File: config.mk
export PLATFORM = asap7
export DESIGN_NAME = branch_resolve_queue
export DESIGN_NICKNAME = d
export VERILOG_FILES = /design/src/rtl/bp_pkg.sv /design/src/rtl/bp_fifo.sv /design/src/rtl/branch_resolve_queue.sv
export SDC_FILE = /design/constraint.sdc
export NUM_CORES = 1
export LEC_CHECK = 0
export BUFFER_PORTS_ARGS = -buffer_cell BUFx2_ASAP7_75t_R
export CORE_MARGIN = 1
export CORE_UTILIZATION = 50
export CORNER = WC
export DETAILED_ROUTE_END_ITERATION = 12
export MAX_ROUTING_LAYER = M5
export PLACE_DENSITY = 0.75
export SYNTH_ARGS = -nofsm -noshare
export SYNTH_HDL_FRONTEND = slang
export SYNTH_HIERARCHICAL = 1
export SYNTH_MINIMUM_KEEP_SIZE = 0
export SYNTH_SLANG_ARGS = --single-unit
File: constraint.sdc
# times in ps, capacitances in fF
create_clock -name i_clk -period 1490 [get_ports i_clk]
set_input_delay 223.5 -clock i_clk [delete_from_list [all_inputs] [get_ports i_clk]]
set_output_delay 223.5 -clock i_clk [all_outputs]
set_load 1 [all_outputs]
File: src/rtl/bp_pkg.sv
// bp_pkg: shared types and constants for the branch resolve queue.
// Rev 1.0
`default_nettype none

package bp_pkg;

    localparam int BP_PC_W = 32;
    localparam int PC_INC  = 4;

    typedef struct packed {
        logic [BP_PC_W-1:0] pc;
        logic               pred_taken;
        logic [BP_PC_W-1:0] pred_target;
    } bp_entry_t;

endpackage

`default_nettype wire

File: src/rtl/bp_fifo.sv
// bp_fifo: circular prediction buffer with separate occupancy count and single-cycle flush.
// Rev 1.0
`default_nettype none

module bp_fifo
    import bp_pkg::*;
#(
    parameter int DEPTH = 4
) (
    input  logic                   clk,
    input  logic                   rst_n,
    input  logic                   push,
    input  logic                   pop,
    input  logic                   flush,
    input  bp_entry_t              push_data,
    output bp_entry_t              head,
    output logic                   head_valid,
    output logic                   full,
    output logic                   empty,
    output logic [$clog2(DEPTH):0] count
);

    localparam int PTR_W = $clog2(DEPTH);
    localparam int CNT_W = PTR_W + 1;

    bp_entry_t          mem [DEPTH];
    logic [DEPTH-1:0]   valid;
    logic [PTR_W-1:0]   wr_ptr;
    logic [PTR_W-1:0]   rd_ptr;
    logic               do_push;
    logic               do_pop;

    assign full       = (count == CNT_W'(DEPTH));
    assign empty      = (count == '0);
    assign head       = mem[rd_ptr];
    assign head_valid = valid[rd_ptr];

    // A pop frees the head slot, so a push into a full buffer is legal in the same cycle.
    assign do_pop  = pop & head_valid & ~flush;
    assign do_push = push & ~flush & (~full | do_pop);

    always_ff @(posedge clk or negedge rst_n) begin
        if (!rst_n) begin
            wr_ptr <= '0;
            rd_ptr <= '0;
            count  <= '0;
            valid  <= '0;
        end else if (flush) begin
            rd_ptr <= wr_ptr;
            count  <= '0;
            valid  <= '0;
        end else begin
            // Pop is applied before push so a full-queue push reuses the freed slot's valid bit.
            if (do_pop) begin
                rd_ptr        <= rd_ptr + PTR_W'(1);
                valid[rd_ptr] <= 1'b0;
            end
            if (do_push) begin
                wr_ptr        <= wr_ptr + PTR_W'(1);
                valid[wr_ptr] <= 1'b1;
            end
            if (do_push && !do_pop) begin
                count <= count + CNT_W'(1);
            end else if (do_pop && !do_push) begin
                count <= count - CNT_W'(1);
            end
        end
    end

    always_ff @(posedge clk) begin
        if (do_push) begin
            mem[wr_ptr] <= push_data;
        end
    end

endmodule

`default_nettype wire

File: src/rtl/branch_resolve_queue.sv
// branch_resolve_queue: tracks in-flight predictions and resolves the oldest against execute.
// Rev 1.0
`default_nettype none

module branch_resolve_queue
    import bp_pkg::*;
#(
    parameter int DEPTH = 4,
    parameter int PC_W  = BP_PC_W
) (
    input  logic                   i_clk,
    input  logic                   i_rst_n,
    input  logic                   i_push,
    input  logic [PC_W-1:0]        i_push_pc,
    input  logic                   i_push_pred_taken,
    input  logic [PC_W-1:0]        i_push_pred_target,
    input  logic                   i_resolve,
    input  logic                   i_is_branch,
    input  logic                   i_is_jump,
    input  logic                   i_cond_true,
    input  logic [PC_W-1:0]        i_calc_target,
    input  logic                   i_ext_flush,
    output logic                   o_full,
    output logic                   o_empty,
    output logic [$clog2(DEPTH):0] o_count,
    output logic                   o_valid_update,
    output logic                   o_actual_taken,
    output logic [PC_W-1:0]        o_actual_target,
    output logic                   o_taken_flush,
    output logic [PC_W-1:0]        o_redirect_pc,
    output logic                   o_err_sticky
);

    bp_entry_t       push_entry;
    bp_entry_t       head;
    logic            head_valid;
    logic            fifo_full;
    logic [PC_W-1:0] head_pc;
    logic [PC_W-1:0] head_pred_target;
    logic            resolve_ok;
    logic            actual_taken;
    logic            mispredict;
    logic [PC_W-1:0] redirect;
    logic            fifo_flush;
    logic            fifo_pop;
    logic            overflow;
    logic            underflow;

    assign push_entry.pc          = BP_PC_W'(i_push_pc);
    assign push_entry.pred_taken  = i_push_pred_taken;
    assign push_entry.pred_target = BP_PC_W'(i_push_pred_target);

    assign head_pc          = PC_W'(head.pc);
    assign head_pred_target = PC_W'(head.pred_target);

    // Neither branch nor jump is treated as a not-taken branch.
    assign resolve_ok   = i_resolve & head_valid & ~i_ext_flush;
    assign actual_taken = i_is_jump | (i_is_branch & i_cond_true);
    assign mispredict   = (head.pred_taken != actual_taken)
                        | (actual_taken & (head_pred_target != i_calc_target));
    assign redirect     = actual_taken ? i_calc_target : head_pc + PC_W'(PC_INC);

    // A mispredict discards every younger entry, including a same-cycle wrong-path push.
    assign fifo_flush = i_ext_flush | (resolve_ok & mispredict);
    assign fifo_pop   = resolve_ok & ~mispredict;
    assign overflow   = i_push & fifo_full & ~fifo_pop & ~fifo_flush;
    assign underflow  = i_resolve & ~head_valid & ~i_ext_flush;

    bp_fifo #(
        .DEPTH (DEPTH)
    ) u_fifo (
        .clk        (i_clk),
        .rst_n      (i_rst_n),
        .push       (i_push),
        .pop        (fifo_pop),
        .flush      (fifo_flush),
        .push_data  (push_entry),
        .head       (head),
        .head_valid (head_valid),
        .full       (fifo_full),
        .empty      (o_empty),
        .count      (o_count)
    );

    assign o_full = fifo_full;

    always_ff @(posedge i_clk or negedge i_rst_n) begin
        if (!i_rst_n) begin
            o_valid_update  <= 1'b0;
            o_actual_taken  <= 1'b0;
            o_actual_target <= '0;
            o_taken_flush   <= 1'b0;
            o_redirect_pc   <= '0;
            o_err_sticky    <= 1'b0;
        end else begin
            o_valid_update <= resolve_ok;
            o_actual_taken <= resolve_ok & actual_taken;
            o_taken_flush  <= resolve_ok & mispredict;
            if (resolve_ok) begin
                o_actual_target <= i_calc_target;
            end
            if (resolve_ok && mispredict) begin
                o_redirect_pc <= redirect;
            end
            if (overflow || underflow) begin
                o_err_sticky <= 1'b1;
            end
        end
    end

endmodule

`default_nettype wire

==> impl_metrics.tcl, run 1 <==
set metrics [dict create \
    cp-start-kind "flop" \
    setup_viol 0 \
    rsz0062_at_grt "no" \
    ant_nets 0 \
    reg2reg_from "u_fifo/rd_ptr[0]" \
    grt_pass1_wl_um 9080 \
    core_um2 506 \
    maxCapViolCount 0 \
    drt_iter0_markers 393 \
    period_minus_slack_ps 1345 \
    hold_ws_ps 74.7 \
    synth_flop_cell "DFFHQNx1" \
    drive_above_1_share_pct 27.6 \
    fin_nets 2140 \
    clockRootBuffer "BUFx8" \
    setup_tns_ps 0 \
    postSynthCellCount 1879 \
    cts_max_path_buffers 3 \
    synthDistinctLibCells 38 \
    hold_violations 0 \
    dieArea_um2 605 \
    wl_per_cell_um 2.71 \
    clk_latency_ps 130 \
    ys_warn_count 33 \
    final_common_cell "NAND2x1" \
    power_density_mw_per_mm2 4300 \
    startpoint "u_fifo/rd_ptr[0]" \
    diodes 0 \
    vias 18100 \
    synthArstFlopShare_pct 23.3 \
    grt_usage_pct 15.1 \
    multi_input_area_um2 130 \
    cts_tree "done" \
    layout-area-overhead-vs-synth_pct 7.75 \
    routed_wl_um 6010 \
    portBuffers 177 \
    status "complete, but fails checks" \
    remaining_drc_errors 0 \
    violations "max-slew violations" \
    place_congestion 0.705 \
    crit_fanout 67 \
    synthTopCellsByArea "DFFHQNx1 (30%), DFFASRHQNx1 (12%), OAI22x1 (11%), NAND2x1 (9.5%), AO21x1 (4.7%)" \
    worstPathArrival_ps 1453 \
    worst_slew_pin_slew_ps 341 \
    overflow 0 \
    netlist.area_leader.share_pct 29.7 \
    hold_class "flop to flop" \
    finClkSkew_ps 14.0 \
    cts_setup_buffers 0 \
    rows 83 \
    initial_core_util_pct 50.5 \
    nFillCells 2474 \
    cp-end-kind "flop" \
    grt_max_degree 69 \
    io-pin-count 178 \
    yosys.area.top_type "DFFHQNx1" \
    hold_path_startpoint "u_fifo/mem[1][27]" \
    cts_buffers 20 \
    htree_levels 1 \
    crit_type "flop to flop" \
    p_leak_nw 2850 \
    die_w_um 24.6 \
    required_ps 1598 \
    firstDrtPassIters 4 \
    netlist_area_um2 255 \
    maxSlewViolCount 28 \
    die-height_um 24.6 \
    ctsResizeCount 0 \
    fin_crit_sh_pct 90.2 \
    max_freq_mhz 744 \
    syn_avg_cell_area_um2 0.136 \
    slew_headroom_pct -6.44 \
    synth_seq_area_share_pct 41.4 \
    ys_ff_latch 339 \
    ctsHoldBuffers 0 \
    vdd_ir_drop_max_mv 1.84 \
    hpwl_um 4150 \
    final_cell_mix "NAND2x1 (278), DFFHQNx1 (260), OAI22x1 (198)" \
    path_clk_slew_ps 26 \
    cts_sinks 339 \
    regArea_um2 106 \
    grt_pass1_vias 15900 \
    routed_via_density 8.18 \
]
==> logic make-up after synthesis <==
family | share of synthesized area [%]
XOR/XNOR | 2.95
other | 0.0342
flip-flops | 41.4
adder cells (fa/ha/maj) | 0.0799
AO/OA/AOI/OAI | 27.7
AND/OR/NAND/NOR | 20.1
buffers and inverters | 7.81
==> final timing paths <==
path                                 endpoint  slack, ps  depth (start not counted)
max                         u_fifo/mem[2][49]        145                         17
min                         u_fifo/mem[1][27]         75                          1
max reg2reg                 u_fifo/mem[2][49]        145                         17
min reg2reg                 u_fifo/mem[1][27]         75                          1
max in group asynchronous  o_actual_target[8]       1146                          2
min in group asynchronous   o_redirect_pc[11]        137                          1
==> Yosys cell counts (2+ instances only) <==
cell / count
AOI21x1: 38
BUFx2: 119
AO21x1: 138
OA22x2: 2
DFFASRHQNx1: 79
OR2x2: 68
AO22x1: 3
OA21x2: 71
NOR2x1: 26
AO32x1: 2
AND5x1: 6
XNOR2x2: 24
INVx1: 162
OAI21x1: 69
OR5x1: 2
OA211x2: 67
AND4x1: 16
BUFx3: 15
BUFx6f: 15
TIEHIx1: 2
DFFHQNx1: 260
BUFx4f: 5
OAI22x1: 198
XOR2x2: 23
OR3x1: 73
OR4x1: 6
NAND2x1: 278
AO221x1: 5
AND3x1: 41
INVx2: 2
AND2x2: 57
==> routing by layer <==
layer / GRT usage, % / routed length [µm]
M7: - / 0
M6: - / 0
M5: 2.00 / 137
M4: 2.48 / 707
M3: 22.2 / 2790
M2: 30.0 / 2370
==> where the power goes <==
| group | switching (mW) | total, mW | internal (mW) | leakage, nW |
|---|---|---|---|---|
| registers | 0.0698 | 0.470 | 0.399 | 996 |
| logic | 0.295 | 0.561 | 0.264 | 1700 |
| clock network | 0.0757 | 0.153 | 0.0773 | 161 |
==> through the flow <==
step | util, % | instances | power (mW) | area, µm² | worst slack, ps
2_1_floorplan | - | 1956 | 0.941 | 259 | 328
3_3_place_gp | 52.8 | 2178 | 1.02 | 267 | 213
3_5_place_dp | 52.8 | 2178 | 1.03 | 267 | 201
4_1_cts | 54.4 | 2214 | 1.18 | 275 | 182
5_1_grt | 54.4 | 2214 | 1.22 | 275 | 125
6_report | 54.4 | 2214 | 1.18 | 275 | 145
==> flip-flops by register name (all words and copies together), names as in the netlist <==
register and flops:
u_fifo/mem 260, o_redirect_pc 32, u_fifo/wr_ptr 2, o_actual_taken 1, u_fifo/count 3, o_valid_update 1
u_fifo/valid 4, o_taken_flush 1, o_err_sticky 1, o_actual_target 32, u_fifo/rd_ptr 2
==> worst max-delay path: stages (launching register included) <==
cell and delay, ps:
DFFASRHQNx1 119, BUFx5 104, OR2x2 70, OAI21x1 16, AO21x1 41, XOR2x2 41
OR4x1 61, OR3x1 50, OR4x1 54, OA22x2 46, BUFx2 88, NOR2x1 51
AND3x1 83, AOI221x1 85, BUFx2 105, NOR2x1 100, BUFx5 118, OAI22x1 39
==> final cells by class <==
class | instances | area share, %
clock inverter | 11 | 0.487
inverter | 164 | 2.64
multi-input combinational | 1220 | 47.1
clock buffer | 25 | 2.45
sequential | 339 | 38.4
timing repair buffer | 210 | 5.88
tie | 79 | 1.26
tap | 166 | 1.76
Note: power is estimated with default switching activity, not from simulation.
==> inputs of run 2 (changes only) <==
--- a/config.mk
+++ b/config.mk
@@ -6,6 +6,7 @@
 export NUM_CORES = 1
 export LEC_CHECK = 0
 export BUFFER_PORTS_ARGS = -buffer_cell BUFx2_ASAP7_75t_R
+export CORE_ASPECT_RATIO = 0.7
 export CORE_MARGIN = 1
 export CORE_UTILIZATION = 50
 export CORNER = WC
==> run 2 against run 1 <==
Compared with the run above: the run now ends clean; die area increased by 0.24%; register-to-register slack worse by 35 ps; critical path depth unchanged; final cell count up 0.36%; sequential power hardly changed; global-route usage is 0.50 points higher; via count up 0.76%; critical path type unchanged.
==> impl_metrics.tcl, run 2 (synthesis gave the netlist of run 1 again) <==
set metrics [dict create \
    diodes 0 \
    remaining_drc_errors 0 \
    wl_per_cell_um 2.78 \
    maxSlewViolCount 0 \
    vias 18200 \
    top_register "u_fifo/mem" \
    die_w_um 29.0 \
    clk_latency_ps 131 \
    overflow 0 \
    max_freq_mhz 725 \
    cts_tree "done" \
    worst_slew_pin_slew_ps 269 \
    setup_tns_ps 0 \
    routed_wl_um 6190 \
    ant_nets 0 \
    routed_via_density 8.21 \
    maxCapViolCount 0 \
    reg2reg_from "u_fifo/rd_ptr[0]" \
    path_clk_slew_ps 25 \
    vdd_ir_drop_max_mv 2.30 \
    cts_sinks 339 \
    cts_buffers 20 \
    p_clk_share_pct 12.9 \
    ctsResizeCount 0 \
    fin_nets 2142 \
    fin_crit_sh_pct 92.6 \
    drt_iter0_markers 470 \
    cpMaxStageDelayCell "DFFASRHQNx1" \
    dpl-instance-area_um2 267 \
    dieArea_um2 607 \
    cp-start-kind "flop" \
    hold_violations 0 \
    worstPathCellList "BUFx6f -> BUFx24 -> NAND2x1 -> OA211x2 -> AO21x1 -> XOR2x2 -> OR4x1 -> OR3x1 -> OR4x1 -> OA22x2 -> BUFx2 -> NOR2x1 -> AND3x1 -> AOI221x1 -> OR2x2 -> BUFx5 -> OAI22x1" \
    grt_max_degree 114 \
    initial_core_util_pct 50.9 \
    crit_type "flop to flop" \
    hpwl_um 4140 \
    clockRootBuffer "BUFx8" \
    grt_pass1_vias 15800 \
    seq_power_share_pct 39.4 \
    cp-end-kind "flop" \
    ctsHoldBuffers 0 \
    firstDrtPassIters 4 \
    p_sw_uw 444 \
    crit_path_frequent_cell "OR4x1" \
    reg_top3 "u_fifo/mem x260, o_actual_target x32, o_redirect_pc x32" \
    final_common_cell "NAND2x1" \
    worst_r2r_path_depth 17 \
    finClkSkew_ps 14.2 \
    period_minus_slack_ps 1380 \
    placed_cells 2186 \
    setup_viol 0 \
    io-pin-count 178 \
    pre_cts_ws_ps 187 \
    slew_headroom_pct 16.0 \
    p_leak_nw 2860 \
    status "completed" \
    worstPathArrival_ps 1470 \
    nFillCells 2481 \
    p_int_uw 745 \
    switching_share_pct 37.2 \
    cts_max_path_buffers 3 \
    hold_path_startpoint "u_fifo/mem[1][13]" \
    startpoint "u_fifo/rd_ptr[0]" \
    combPwrFrac_pct 47.7 \
    drive_above_1_share_pct 27.7 \
    core_um2 502 \
    grt_usage_pct 15.6 \
    required_ps 1580 \
    design_area_um2 276 \
    cts_setup_buffers 0 \
    portBuffers 177 \
    hold_class "flop to flop" \
    rsz0062_at_grt "no" \
    layout-area-overhead-vs-synth_pct 7.88 \
    largest_reg_flops 260 \
    grt_pass1_wl_um 9210 \
    power_density_mw_per_mm2 4330 \
    place_congestion 0.670 \
    setup_ws_ps 110 \
    slowest_delay_ps 113 \
    post_layout_nonfiller_instances 2222 \
    final_cell_mix "NAND2x1 (278), DFFHQNx1 (260), BUFx2 (200)" \
    crit_fanout 62 \
    hold_path_depth 1 \
    htree_levels 1 \
    rows 69 \
    power_mw 1.19 \
    die-height_um 20.9 \
]
==> run 2: cell count changes in the layout (fill, tap and decap cells not counted), sizes merged <==
cell | before | now
BUF | 235 | 243
CKINVDC | 2 | 1
INV | 173 | 167
==> run 2: critical path, delay by kind of cell (launching register included) <==
family	cells	cell delay (ps)
AO/OA/AOI/OAI	5	296
AND/OR/NAND/NOR	7	435
flip-flops	1	113
buffers and inverters	4	341
XOR/XNOR	1	46
==> run 2: final timing paths <==
check / to / slack, ps
hold / removal: u_fifo/mem[1][13] / 75
setup reg to reg: u_fifo/mem[1][46] / 110
min in group asynchronous: o_actual_taken / 135
setup / recovery: u_fifo/mem[1][46] / 110
max in group asynchronous: o_actual_target[20] / 1142
hold reg to reg: u_fifo/mem[1][13] / 75
==> run 2: layout make-up <==
cell class / instances / area (µm²) / area share (%)
inverter: 164 / 7.28 / 2.64
sequential: 339 / 106 / 38.4
tie: 79 / 3.46 / 1.25
clock buffer: 31 / 7.30 / 2.65
timing repair buffer: 212 / 16.5 / 5.99
clock inverter: 4 / 0.583 / 0.212
multi-input combinational: 1220 / 130 / 47.0
tap: 173 / 5.04 / 1.83
==> run 2: layer usage <==
| metal | global-route usage, % | vias up | wire, µm |
|---|---|---|---|
| M6 | - | 0 | 0 |
| M2 | 31.3 | 10100 | 2440 |
| M5 | 2.24 | 0 | 178 |
| M4 | 4.51 | 151 | 904 |
| M3 | 21.2 | 1397 | 2660 |
| M1 | - | 6633 | - |
| M7 | - | - | 0 |
==> run 2: per-stage QoR <==
step / utilization [%] / hold slack (ps)
final: 54.9 / 75.1
after floorplan: - / 72.8
after CTS: 54.8 / 75.1
after global routing: 54.9 / 76.7
after global placement: 53.2 / 74.7
after detailed placement: 53.2 / 75.0
==> run 2: power by group through the flow <==
stage	Combinational [mW]	Sequential (mW)	Clock, mW
2_1_floorplan	0.473	0.468	0
3_3_place_gp	0.554	0.474	0
3_5_place_dp	0.560	0.476	0
4_1_cts	0.561	0.469	0.155
5_1_grt	0.594	0.475	0.161
6_report	0.569	0.469	0.154
==> inputs of run 3 (changes only) <==
--- a/config.mk
+++ b/config.mk
@@ -6,13 +6,15 @@
 export NUM_CORES = 1
 export LEC_CHECK = 0
 export BUFFER_PORTS_ARGS = -buffer_cell BUFx2_ASAP7_75t_R
+export CELL_PAD_IN_SITES_DETAIL_PLACEMENT = 1
+export CELL_PAD_IN_SITES_GLOBAL_PLACEMENT = 2
 export CORE_ASPECT_RATIO = 0.7
 export CORE_MARGIN = 1
-export CORE_UTILIZATION = 50
+export CORE_UTILIZATION = 40
 export CORNER = WC
 export DETAILED_ROUTE_END_ITERATION = 12
 export MAX_ROUTING_LAYER = M5
-export PLACE_DENSITY = 0.75
+export PLACE_DENSITY = 0.85
 export SYNTH_ARGS = -nofsm -noshare
 export SYNTH_HDL_FRONTEND = slang
 export SYNTH_HIERARCHICAL = 1
==> run 3 against run 2 <==
Compared with the run above: final cell count is 0.77% higher; first-iteration DRC count decreased by 30%; setup slack better by 77 ps; global-route usage shrank 1.5 points; largest cell class unchanged; largest power group unchanged; clock skew up 2.1 ps.
==> impl_metrics.tcl, run 3 (synthesis gave the netlist of run 1 again) <==
set metrics [dict create \
    grt_usage_pct 14.1 \
    required_ps 1594 \
    startpoint "u_fifo/rd_ptr[0]" \
    maxCapViolCount 0 \
    path_delay_family "buffers and inverters" \
    clk_latency_ps 134 \
    slew_headroom_pct 0.669 \
    place_congestion 0.633 \
    path_clk_slew_ps 24 \
    io-pin-count 178 \
    core_um2 635 \
    worstPathArrival_ps 1407 \
    worstPathCellList "BUFx6f -> OR2x2 -> OAI21x1 -> AO21x1 -> INVx1 -> OAI22x1 -> OR4x1 -> OR5x1 -> OA22x2 -> AO21x1 -> INVx2 -> AND3x1 -> AOI221x1 -> BUFx5 -> NOR2x1 -> BUFx3 -> OA21x2" \
    post_layout_nonfiller_instances 2239 \
    grt_pass1_wl_um 10100 \
    rows 78 \
    routed_via_density 8.11 \
    drive_above_1_share_pct 27.5 \
    finClkSkew_ps 16.3 \
    clockRootBuffer "BUFx8" \
    rsz0062_at_grt "no" \
    wl_per_cell_um 3.09 \
    power_density_mw_per_mm2 4350 \
    power_mw 1.20 \
    grt_max_degree 102 \
    final_common_cell "NAND2x1" \
    hold_path_startpoint "u_fifo/mem[1][63]" \
    worst_slew_pin_slew_ps 318 \
    cts_sinks 339 \
    portBuffers 177 \
    crit_type "flop to flop" \
    overflow 0 \
    p_leak_nw 2840 \
    setup_tns_ps 0 \
    final_cell_mix "NAND2x1 (278), DFFHQNx1 (260), OAI22x1 (198)" \
    die_w_um 32.2 \
    hpwl_um 4700 \
    vdd_ir_drop_max_mv 1.40 \
    dieArea_um2 745 \
    ctsHoldBuffers 0 \
    crit_fanout 101 \
    cts_buffers 20 \
    die-height_um 23.1 \
    initial_core_util_pct 40.3 \
    top_register "u_fifo/mem" \
    grt_pass1_vias 16400 \
    diodes 0 \
    period_minus_slack_ps 1303 \
    cpMaxStageDelayCell "BUFx3" \
    drt_iter0_markers 328 \
    placed_cells 2204 \
    vias 18200 \
    hold_violations 0 \
    crit_path_frequent_cell "AO21x1" \
    firstDrtPassIters 4 \
    fin_nets 2136 \
    pre_cts_ws_ps 205 \
    layout-area-overhead-vs-synth_pct 7.80 \
    htree_levels 1 \
    cp-end-kind "flop" \
    ant_nets 0 \
    maxSlewViolCount 0 \
    cts_tree "done" \
    ctsResizeCount 0 \
    hold_class "flop to flop" \
    critPathBufInv 5 \
    slowest_delay_ps 124 \
    max_freq_mhz 768 \
    setup_viol 0 \
    fin_crit_sh_pct 87.4 \
    remaining_drc_errors 0 \
    cts_max_path_buffers 3 \
    reg_top3 "u_fifo/mem x260, o_actual_target x32, o_redirect_pc x32" \
    status "completed" \
    fin_util_pct 43.4 \
    cts_setup_buffers 0 \
    reg2reg_from "u_fifo/rd_ptr[0]" \
    cp-start-kind "flop" \
    largest_reg_flops 260 \
    routed_wl_um 6920 \
    setup_ws_ps 187 \
]
==> run 3: report_power, final <==
group | total [mW] | switching, mW | internal [mW] | leakage [nW]
clock network | 0.155 | 0.0764 | 0.0789 | 161
logic | 0.573 | 0.306 | 0.265 | 1690
registers | 0.470 | 0.0699 | 0.399 | 996
total | 1.20 | 0.452 | 0.743 | 2840
==> run 3: final cells by class <==
class	instances	area, µm²
clock buffers	27	7.01
multi-input cells	1220	130
well taps	196	5.72
inverters	164	7.28
flip-flops and latches	339	106
clock inverters	8	0.671
fillers	3880	359
repair buffers	206	15.8
tie cells	79	3.46
==> run 3: stage by stage <==
| stage | hold WS [ps] | instance area (µm²) |
|---|---|---|
| after CTS | 75.5 | 275 |
| after detailed placement | 75.3 | 268 |
| final | 75.3 | 275 |
| after floorplan | 72.8 | 259 |
| after global routing | 76.9 | 275 |
| after global placement | 74.4 | 268 |
==> run 3: metal layers <==
metal / wire length (µm) / GRT usage, %
M7: 0 / -
M6: 0 / -
M5: 123 / 1.28
M4: 655 / 2.64
M3: 3010 / 19.9
M2: 3130 / 29.2
==> run 3: path summary, 6_finish.rpt <==
| kind | end | slack, ps | cells after the start |
|---|---|---|---|
| min in group asynchronous | o_actual_target[8] | 112 | 1 |
| max in group asynchronous | o_redirect_pc[29] | 1174 | 2 |
| hold reg to reg | u_fifo/mem[1][63] | 75 | 1 |
| hold / removal | u_fifo/mem[1][63] | 75 | 1 |
| setup reg to reg | u_fifo/mem[3][8] | 187 | 17 |
| setup / recovery | u_fifo/mem[3][8] | 187 | 17 |
